## config.mk

```make
export PLATFORM = asap7
export DESIGN_NAME = uart_byte_transmitter
export DESIGN_NICKNAME = d
export VERILOG_FILES = /design/src/rtl/uart_byte_transmitter.sv
export SDC_FILE = /design/constraint.sdc
export NUM_CORES = 1
export LEC_CHECK = 0
export CORE_MARGIN = 2
export CORE_UTILIZATION = 50
export CORNER = TC
export DETAILED_ROUTE_END_ITERATION = 8
export DONT_BUFFER_PORTS = 1
export HOLD_SLACK_MARGIN = 2.0
export PLACE_DENSITY_LB_ADDON = 0.2
export SLEW_MARGIN = 20
export SYNTH_ARGS = -nofsm -noshare
export SYNTH_HDL_FRONTEND = slang
export SYNTH_SLANG_ARGS = --single-unit
```

## constraint.sdc

```tcl
# times in ps, capacitances in fF
create_clock -name sys_clk -period 370 [get_ports sys_clk]
set_input_delay 0 -clock sys_clk [delete_from_list [all_inputs] [get_ports sys_clk]]
set_output_delay 0 -clock sys_clk [all_outputs]
set_load 2 [all_outputs]
```

## src/rtl/uart_byte_transmitter.sv

```systemverilog
// uart_byte_transmitter
//   Self-timed 8N1 transmitter. A free-running delay counter raises a trigger
//   once every MCNT_DLY+1 clocks. If the transmitter is idle at that moment,
//   it latches `data`, toggles `led` and sends the byte on `uart_tx`
//   (start bit, LSB first, stop bit). A trigger that arrives mid-frame is
//   dropped.
//
// Parameters
//   MCNT_DLY  : terminal count of the inter-frame delay counter
//   BAUD_MCNT : terminal count of the bit-period counter (bit = BAUD_MCNT+1 clk)
// Ports
//   sys_clk : system clock, rising edge
//   sys_rst : asynchronous active-high reset
//   data    : byte to send, sampled only on an accepted trigger
//   uart_tx : serial line, idle high, registered
//   led     : toggles on every accepted frame start, registered
module uart_byte_transmitter #(
    parameter int MCNT_DLY  = 49_999_999,
    parameter int BAUD_MCNT = 433
) (
    input  logic       sys_clk,
    input  logic       sys_rst,
    input  logic [7:0] data,
    output logic       uart_tx,
    output logic       led
);

    localparam int DLY_W  = ($clog2(MCNT_DLY + 1) > 26) ? $clog2(MCNT_DLY + 1) : 26;
    localparam int BAUD_W = ($clog2(BAUD_MCNT + 1) > 1) ? $clog2(BAUD_MCNT + 1) : 1;
    localparam logic [DLY_W-1:0]  DLY_LAST  = DLY_W'(MCNT_DLY);
    localparam logic [BAUD_W-1:0] BAUD_LAST = BAUD_W'(BAUD_MCNT);

    typedef enum logic {
        S_IDLE,
        S_SEND
    } state_t;

    state_t            state;
    logic [DLY_W-1:0]  dly_cnt;
    logic [BAUD_W-1:0] baud_cnt;
    logic [3:0]        bit_cnt;
    logic [7:0]        hold;
    logic              trig;

    // Line level for frame slot idx: 0 = start, 1..8 = data LSB first, 9 = stop.
    function automatic logic frame_bit(input logic [3:0] idx, input logic [7:0] b);
        logic v;
        v = 1'b1;
        if (idx == 4'd0)
            v = 1'b0;
        else if (idx <= 4'd8)
            v = b[3'(idx - 4'd1)];
        return v;
    endfunction

    assign trig = (dly_cnt == DLY_LAST);

    // Delay counter free-runs regardless of transmitter state.
    always_ff @(posedge sys_clk or posedge sys_rst) begin
        if (sys_rst)
            dly_cnt <= '0;
        else if (trig)
            dly_cnt <= '0;
        else
            dly_cnt <= dly_cnt + 1'b1;
    end

    // Transmit FSM. uart_tx is loaded with the level of the slot being
    // entered, so the start bit appears on the same edge as the trigger.
    always_ff @(posedge sys_clk or posedge sys_rst) begin
        if (sys_rst) begin
            state    <= S_IDLE;
            baud_cnt <= '0;
            bit_cnt  <= '0;
            hold     <= '0;
            uart_tx  <= 1'b1;
            led      <= 1'b0;
        end else begin
            case (state)
                S_IDLE: begin
                    baud_cnt <= '0;
                    bit_cnt  <= '0;
                    uart_tx  <= 1'b1;
                    if (trig) begin
                        hold    <= data;
                        led     <= ~led;
                        uart_tx <= frame_bit(4'd0, data);
                        state   <= S_SEND;
                    end
                end
                S_SEND: begin
                    if (baud_cnt == BAUD_LAST) begin
                        baud_cnt <= '0;
                        if (bit_cnt == 4'd9) begin
                            // Stop bit done; triggers seen while sending are lost.
                            bit_cnt <= '0;
                            uart_tx <= 1'b1;
                            state   <= S_IDLE;
                        end else begin
                            bit_cnt <= bit_cnt + 4'd1;
                            uart_tx <= frame_bit(bit_cnt + 4'd1, hold);
                        end
                    end else begin
                        baud_cnt <= baud_cnt + 1'b1;
                    end
                end
                default: state <= S_IDLE;
            endcase
        end
    end

endmodule

```

==> impl_metrics.json, run 1 <==
{
  "avgRoutedWirePerCell_um": 1.52,
  "drtIter0Drc": 50,
  "worstPathCellList": "OR5x1 > OR3x2 > OR5x1 > BUFx3 > NAND2x1 > OA21x2 > BUFx2",
  "start_kind": "flip-flop",
  "synth_seq_area_share": 0.518,
  "critPathBufInv": 2,
  "tightest_slew_ps": 123,
  "status": "finished, final reports clean",
  "diodes": 0,
  "row_count": 31,
  "clock-sinks": 50,
  "r2r-end": "hold[1]",
  "maxCapViolCount": 0,
  "final_cell_mix": "DFFASRHQNx1, TIEHIx1, BUFx2",
  "hp-start": "data[0]",
  "cp.arrival_ps": 395,
  "rsz0062_at_grt": "no",
  "fillCellCount": 369,
  "die_h_um": 12.6,
  "ys_seq_elements": 50,
  "postSynth.asyncResetShare": 1.00,
  "track_usage": 0.0467,
  "required_ps": 413,
  "leakage_uw": 0.0318,
  "via_per_inst": 6.22,
  "total_power_uw": 174,
  "final.min_clock_period_ps": 352,
  "clkTransAtPathRegs_ps": 44,
  "ff2ff_path_depth": 7,
  "hp-class": "in2reg",
  "cts_tree": "done",
  "path_class": "reg2reg",
  "critPathMaxFanout": 19,
  "grt_use_m2": 0.0948,
  "insertion_delay_ps": 57,
  "cts_buffers": 5,
  "yosysTopAreaCell": "DFFASRHQNx1",
  "via_count": 2414,
  "place_area_um2": 40.1,
  "hpwl_um": 407,
  "fin_hold_ws_ps": 7.69,
  "drv_slew": 0,
  "finalSetupViolations": 0,
  "die_w_um": 12.6,
  "r2r_setup_slack_ps": 18,
  "final_util": 0.613,
  "grt_pass1_vias": 2306,
  "fin_setup_tns_ps": 0,
  "finalClockSkew_ps": 7.02,
  "drc_errors": 0,
  "crit_family": "simple AND/OR/NAND/NOR gates",
  "netlist.area_leader.share": 0.518,
  "max_freq_ghz": 2.84,
  "worstHoldPathCells": 5,
  "vdd_ir_drop_max_uv": 1460,
  "r2r_start": "dly_cnt[2]",
  "start_util": 0.516,
  "finalHoldViolations": 0,
  "die_area_um2": 158,
  "grt_start_max_net_pins": 28,
  "top_usage_layer": "M3",
  "use_m3": 0.103,
  "place_congestion": 0.521,
  "grt.overflow.total": 0,
  "power_density_mw_per_mm2": 4000,
  "slew_headroom": 0.614,
  "cts_buffer_depth": 2,
  "ys_types": 23,
  "ant_nets": 0,
  "drive_gt1_frac": 0.319,
  "syn_avg_cell_area_um2": 0.155,
  "gr-usage-m4": 0.0128,
  "synth_ff_type": "DFFASRHQNx1",
  "layout_worst_path_cycle_share": 0.952,
  "htreeDepth": 2,
  "cp-end-kind": "flip-flop",
  "finalWirelength_um": 589,
  "cp_common_cell": "OR5x1",
  "slowest_delay_ps": 75,
  "num_io_pins": 12,
  "ys_warn_count": 1,
  "syn_inst": 236,
  "stdcell_area_um2": 43.5,
  "syn_to_final_growth_pct": 18.8,
  "hold-path-endpoint": "hold[0]",
  "port_buffers": 0,
  "grt_pass1_wl_mm": 1.02,
  "core_um2": 71.0,
  "synth_area_leaders": "DFFASRHQNx1, NAND2x1, OR3x1",
  "fin_nets": 336,
  "firstDrtPassIters": 2,
  "synth_area_um2": 36.6,
  "cts_root_buf": "BUFx2",
  "crit_path_top_delay_cell": "DFFASRHQNx1"
}
[how the worst max path moves through the flow]
stage	cells past startpoint	slack, ps	to	from
2_1_floorplan	7	53	hold[7]	dly_cnt[0]
4_1_cts	7	12	hold[4]	dly_cnt[1]
3_5_place_dp	6	34	hold[1]	dly_cnt[1]
6_report	7	18	hold[1]	dly_cnt[2]
5_1_grt	7	7	hold[1]	dly_cnt[2]
3_3_place_gp	4	38	dly_cnt[23]	dly_cnt[1]
[routing by layer]
layer | share of wire | routed length [um]
M2 | 0.35 | 205
M4 | 0.076 | 45
M3 | 0.54 | 320
M7 | 0 | 0
M6 | 0 | 0
M5 | 0.031 | 18
[through the flow]
| step | setup WS (ps) | cells |
|---|---|---|
| 4_1_cts | 12.2 | 387 |
| 5_1_grt | 7.32 | 388 |
| 3_5_place_dp | 34.4 | 343 |
| 2_1_floorplan | 52.7 | 285 |
| 6_report | 17.7 | 388 |
| 3_3_place_gp | 37.7 | 343 |
[state kept, by name, summed over array words and instances (netlist names)]
register,cells
baud_cnt,9
bit_cnt,4
dly_cnt,26
hold,8
led,1
state,1
uart_tx,1
[repair_timing]
item,in CTS,in global routing
endpoints found under the hold margin,35,0
setup endpoints to repair,0,6
hold buffers,37,0
resized for setup,0,1
setup buffers,0,1
[area by class of cell]
type	instances	area, um^2	share of cell area
Sequential cell	50	19.0	0.436
Clock buffer	6	0.539	0.0124
Inverter	25	1.11	0.0255
Tie cell	50	2.19	0.0503
Timing Repair Buffer	42	3.13	0.0721
Multi-Input combinational cell	152	15.7	0.361
Clock inverter	1	0.0729	0.00168
Tap cell	62	1.81	0.0416
[synth_stat cells (8+ instances only)]
| cell type | instances |
|---|---|
| INVx1 | 25 |
| OR4x1 | 12 |
| OAI21x1 | 13 |
| NAND2x1 | 22 |
| OR3x1 | 19 |
| OA211x2 | 9 |
| OA21x2 | 10 |
| OR5x1 | 8 |
| XOR2x2 | 9 |
| AND2x2 | 13 |
| DFFASRHQNx1 | 50 |
| AND3x1 | 15 |
[cells by family (layout without fill, tap and decap cells)]
logic type             Yosys count  count (layout)  share of synthesized area
other                            1              50                    0.00119
buffers and inverters           33              74                     0.0529
flip-flops                      50              50                      0.518
XOR/XNOR                        15              15                     0.0657
AND/OR/NAND/NOR                101             101                      0.254
AO/OA/AOI/OAI                   36              36                      0.108
[power breakdown]
group          switching (uW)  internal [uW]
clock network            48.6           24.1
logic                    8.19           4.18
registers                   0           88.9
[worst register-to-register path: cells and delay by family (launching register included)]
kind                   cells  stage delay, ps
buffers and inverters      2              54
AOI/OAI and AO/OA          1              24
DFF                        1              75
and+or+nand+nor            4             186
Power figures use the tool's default switching activity.
==> run 2: changes to the inputs <==
GPL_TIMING_DRIVEN = 0   (was not set)
==> impl_metrics.json, run 2 (same netlist as run 1, synthesis figures left out) <==
{
  "status": "finished, final reports clean",
  "finalClockSkew_ps": 6.84,
  "max_freq_ghz": 2.82,
  "hpwl_um": 415,
  "switching_share": 0.334,
  "fin_nets": 346,
  "power.internal_uw": 122,
  "start_util": 0.516,
  "rsz0062_at_grt": "no",
  "register_area_um2": 19.0,
  "maxCapViolCount": 0,
  "fillCellCount": 367,
  "power_density_mw_per_mm2": 4090,
  "vdd_ir_drop_max_uv": 1680,
  "final_cell_mix": "DFFASRHQNx1, TIEHIx1, BUFx2",
  "port_buffers": 0,
  "dpl_worst_slack_ps": 32.5,
  "finalWirelength_um": 637,
  "cts_root_buf": "BUFx2",
  "combPwrFrac": 0.075,
  "cp-end-kind": "flip-flop",
  "grt.overflow.total": 0,
  "place_congestion": 0.536,
  "multi_input_area_um2": 15.7,
  "cts_buffers": 5,
  "path_class": "reg2reg",
  "place_area_um2": 41.0,
  "clkTransAtPathRegs_ps": 47,
  "final.min_clock_period_ps": 355,
  "r2r_setup_slack_ps": 15,
  "die_w_um": 12.6,
  "core_um2": 71.0,
  "r2r_start": "dly_cnt[3]",
  "hp-start": "data[1]",
  "regMostFlops": "dly_cnt",
  "ant_nets": 0,
  "r2r-end": "hold[7]",
  "drtIter0Drc": 82,
  "power_frac_clock": 0.442,
  "finalHoldViolations": 0,
  "grt_pass1_wl_mm": 1.04,
  "firstDrtPassIters": 4,
  "grt_start_max_net_pins": 20,
  "stdcell_area_um2": 44.9,
  "clock-sinks": 50,
  "top_regs": "dly_cnt: 26 flops, baud_cnt: 9 flops, hold: 8 flops",
  "drc_errors": 0,
  "layout_setup_ws_ps": 15.0,
  "p_switching_uw": 61.5,
  "drv_slew": 0,
  "slew_headroom": 0.733,
  "pwr-share-seq": 0.483,
  "cts_buffer_depth": 2,
  "leakage_uw": 0.0348,
  "layout_worst_path_cycle_share": 0.960,
  "finalSetupViolations": 0,
  "drive_gt1_frac": 0.341,
  "start_kind": "flip-flop",
  "ff2ff_path_depth": 8,
  "syn_to_final_growth_pct": 22.7,
  "die_area_um2": 158,
  "die_h_um": 12.6,
  "hp-class": "in2reg",
  "insertion_delay_ps": 58,
  "row_count": 31,
  "num_io_pins": 12,
  "via_per_inst": 6.15,
  "fin_setup_tns_ps": 0,
  "worstHoldPathCells": 5,
  "critPathMaxFanout": 10,
  "track_usage": 0.0485,
  "cts_tree": "done",
  "avgRoutedWirePerCell_um": 1.60,
  "cp.arrival_ps": 398,
  "tightest_slew_ps": 85.5,
  "total_power_uw": 184,
  "htreeDepth": 2,
  "via_count": 2454,
  "required_ps": 413,
  "largest_reg_flops": 26,
  "hold-path-endpoint": "hold[1]",
  "diodes": 0,
  "grt_pass1_vias": 2311
}
## run 2: metal layers
metal  up-vias  GRT usage  routed length [um]
M1         959          -                   -
M3         128      0.103                 342
M7           -          0                   0
M5           2     0.0199                  32
M6           0          0                   0
M4          26     0.0137                  43
M2        1339     0.0982                 218
## run 2: worst max path at each step
stage | startpoint | end | slack (ps) | depth (start not counted)
global placement | dly_cnt[0] | hold[7] | 33 | 7
floorplan | dly_cnt[0] | hold[7] | 53 | 7
detailed placement | dly_cnt[0] | hold[7] | 33 | 7
finish | dly_cnt[3] | hold[7] | 15 | 8
CTS | dly_cnt[0] | hold[7] | 8 | 8
global route | dly_cnt[1] | hold[7] | 3 | 8
## run 2: what timing repair did
item,in CTS,in global routing
endpoints found under the hold margin,58,0
hold buffers,37,0
setup endpoints to repair,0,1
resized for setup,0,1
setup buffers,0,5
## run 2: through the flow
stage           util  cells  hold slack [ps]
6_report       0.633    399             5.64
5_1_grt        0.633    399             3.81
4_1_cts        0.627    394             5.00
3_5_place_dp   0.578    349             2.28
3_3_place_gp   0.572    347             10.8
2_1_floorplan      -    285             10.7
## run 2: cell type report
class	count	area share
clock buffer	6	0.0127
tap	62	0.0402
clock inverter	2	0.00422
tie	50	0.0487
inverter	25	0.0247
sequential	50	0.422
multi-input combinational	152	0.349
timing repair buffer	44	0.0795
buffer	8	0.0188
## run 2: power by group through the flow
stage / logic (uW) / clock network, uW / registers (uW)
2_1_floorplan: 6.08 / 0 / 92.6
3_5_place_dp: 8.09 / 0 / 92.5
5_1_grt: 14.7 / 87.5 / 88.8
4_1_cts: 13.3 / 82.2 / 88.9
3_3_place_gp: 6.62 / 0 / 92.6
6_report: 13.7 / 81.4 / 88.9
## run 2: critical path, cell delays in order, from the launching register on
cell and delay (ps):
DFFASRHQNx1 75, OR5x1 63, OR3x2 50, OR5x1 48
BUFx6f 27, BUFx12f 23, NAND2x1 11, OA21x2 24
BUFx2 17
==> run 3: changes to the inputs <==
clock period = 350 ps   (was 370 ps; I/O delays follow)
==> impl_metrics.json, run 3 (same netlist as run 1, synthesis figures left out) <==
{
  "top_regs": "dly_cnt: 26 flops, baud_cnt: 9 flops, hold: 8 flops",
  "finalHoldViolations": 0,
  "regMostFlops": "dly_cnt",
  "dr_wl_m3_um": 345,
  "final_cell_mix": "DFFASRHQNx1, TIEHIx1, BUFx2",
  "final.min_clock_period_ps": 338,
  "maxCapViolCount": 0,
  "cts_tree": "done",
  "fin_setup_tns_ps": 0,
  "cp_common_cell": "OR5x1",
  "port_buffers": 0,
  "drv_slew": 0,
  "tightest_slew_ps": 84.7,
  "num_io_pins": 12,
  "hpwl_um": 415,
  "start_util": 0.516,
  "critPathLaunch": "dly_cnt[3]",
  "core_um2": 71.0,
  "start_kind": "flip-flop",
  "ant_nets": 0,
  "cp-end-kind": "flip-flop",
  "crit_path_top_delay_cell": "DFFASRHQNx1",
  "fin_nets": 346,
  "vdd_ir_drop_max_uv": 1780,
  "cts_buffer_depth": 2,
  "row_count": 31,
  "finalClockSkew_ps": 6.77,
  "worstPathCellList": "OR5x1 > OR3x2 > OR5x1 > BUFx6f > NAND2x1 > OA21x2 > BUFx2",
  "hp-start": "data[1]",
  "avgRoutedWirePerCell_um": 1.58,
  "drtIter0Drc": 80,
  "max_freq_ghz": 2.96,
  "finalWirelength_um": 631,
  "r2r_start": "dly_cnt[3]",
  "hp-class": "in2reg",
  "track_usage": 0.0478,
  "largest_reg_flops": 26,
  "fillCellCount": 366,
  "die_area_um2": 158,
  "via_count": 2445,
  "insertion_delay_ps": 58,
  "cts_root_buf": "BUFx2",
  "m2_length_um": 219,
  "critPathMaxFanout": 10,
  "firstDrtPassIters": 4,
  "diodes": 0,
  "via_per_inst": 6.13,
  "syn_to_final_growth_pct": 22.7,
  "slew_headroom": 0.735,
  "clock-sinks": 50,
  "drc_errors": 0,
  "grt_pass1_vias": 2299,
  "clkTransAtPathRegs_ps": 46,
  "fin_hold_ws_ps": 6.45,
  "path_class": "reg2reg",
  "die_w_um": 12.6,
  "place_area_um2": 41.0,
  "htreeDepth": 2,
  "m4RoutedLength_um": 39,
  "finalSetupViolations": 0,
  "cp.arrival_ps": 381,
  "layout_worst_path_cycle_share": 0.965,
  "place_congestion": 0.536,
  "rsz0062_at_grt": "no",
  "leakage_uw": 0.0348,
  "grt.overflow.total": 0,
  "drive_gt1_frac": 0.341,
  "required_ps": 393,
  "stdcell_area_um2": 44.9,
  "status": "finished, final reports clean",
  "grt_pass1_wl_mm": 1.03,
  "cts_buffers": 5,
  "final_util": 0.633,
  "power_density_mw_per_mm2": 4320,
  "die_h_um": 12.6,
  "slowest_delay_ps": 75,
  "grt_start_max_net_pins": 20
}
## run 3: cell counts in the layout (fill, tap and decap cells not counted)
Identical to the previous run, type by type.
## run 3: where the power goes
group	total [uW]	leakage (uW)	switching (uW)	internal, uW
Clock	85.7	0.000878	55.7	30.0
Sequential	93.9	0.00729	0	93.9
Combinational	14.7	0.0266	8.97	5.68
Total	194	0.0348	64.7	130
## run 3: critical path, delay by kind of cell (launching register included)
kind            cells  cell delay (ps)
compound gates      1               24
buf+inv             2               44
flops               1               75
simple gates        4              176
## run 3: metal layers
metal,track usage,up-vias
M7,0,-
M6,0,0
M5,0.0173,2
M4,0.0135,20
M3,0.103,116
M2,0.0969,1348
M1,-,959
## run 3: cell type report
type / instances / area [um^2] / share of cell area
Timing Repair Buffer: 44 / 3.57 / 0.0795
Tap cell: 62 / 1.81 / 0.0402
Multi-Input combinational cell: 152 / 15.7 / 0.349
Buffer: 8 / 0.846 / 0.0188
Inverter: 25 / 1.11 / 0.0247
Clock buffer: 6 / 0.569 / 0.0127
Sequential cell: 50 / 19.0 / 0.422
Tie cell: 50 / 2.19 / 0.0487
Clock inverter: 2 / 0.190 / 0.00422
## run 3: final timing paths
| check | end | slack [ps] | cells past startpoint |
|---|---|---|---|
| min reg2reg | uart_tx | 68 | 2 |
| min | hold[1] | 6 | 5 |
| max in group asynchronous | dly_cnt[6] | 249 | 7 |
| min in group asynchronous | bit_cnt[3] | 19 | 6 |
| max | hold[0] | 12 | 7 |
| max reg2reg | hold[0] | 12 | 7 |
## run 3: stage by stage
step | setup WS (ps) | total power, uW | std cells
6_report | 12.4 | 194 | 399
3_5_place_dp | 12.5 | 106 | 349
2_1_floorplan | 32.7 | 104 | 285
3_3_place_gp | 13.3 | 105 | 347
5_1_grt | 2.04 | 202 | 399
4_1_cts | 4.26 | 195 | 394
## run 3: repair_timing
action / CTS / global route
gates resized for setup: 0 / 1
hold buffers: 37 / 0
endpoints found under the setup margin: 0 / 7
hold endpoints to repair: 58 / 0
setup buffers: 0 / 5
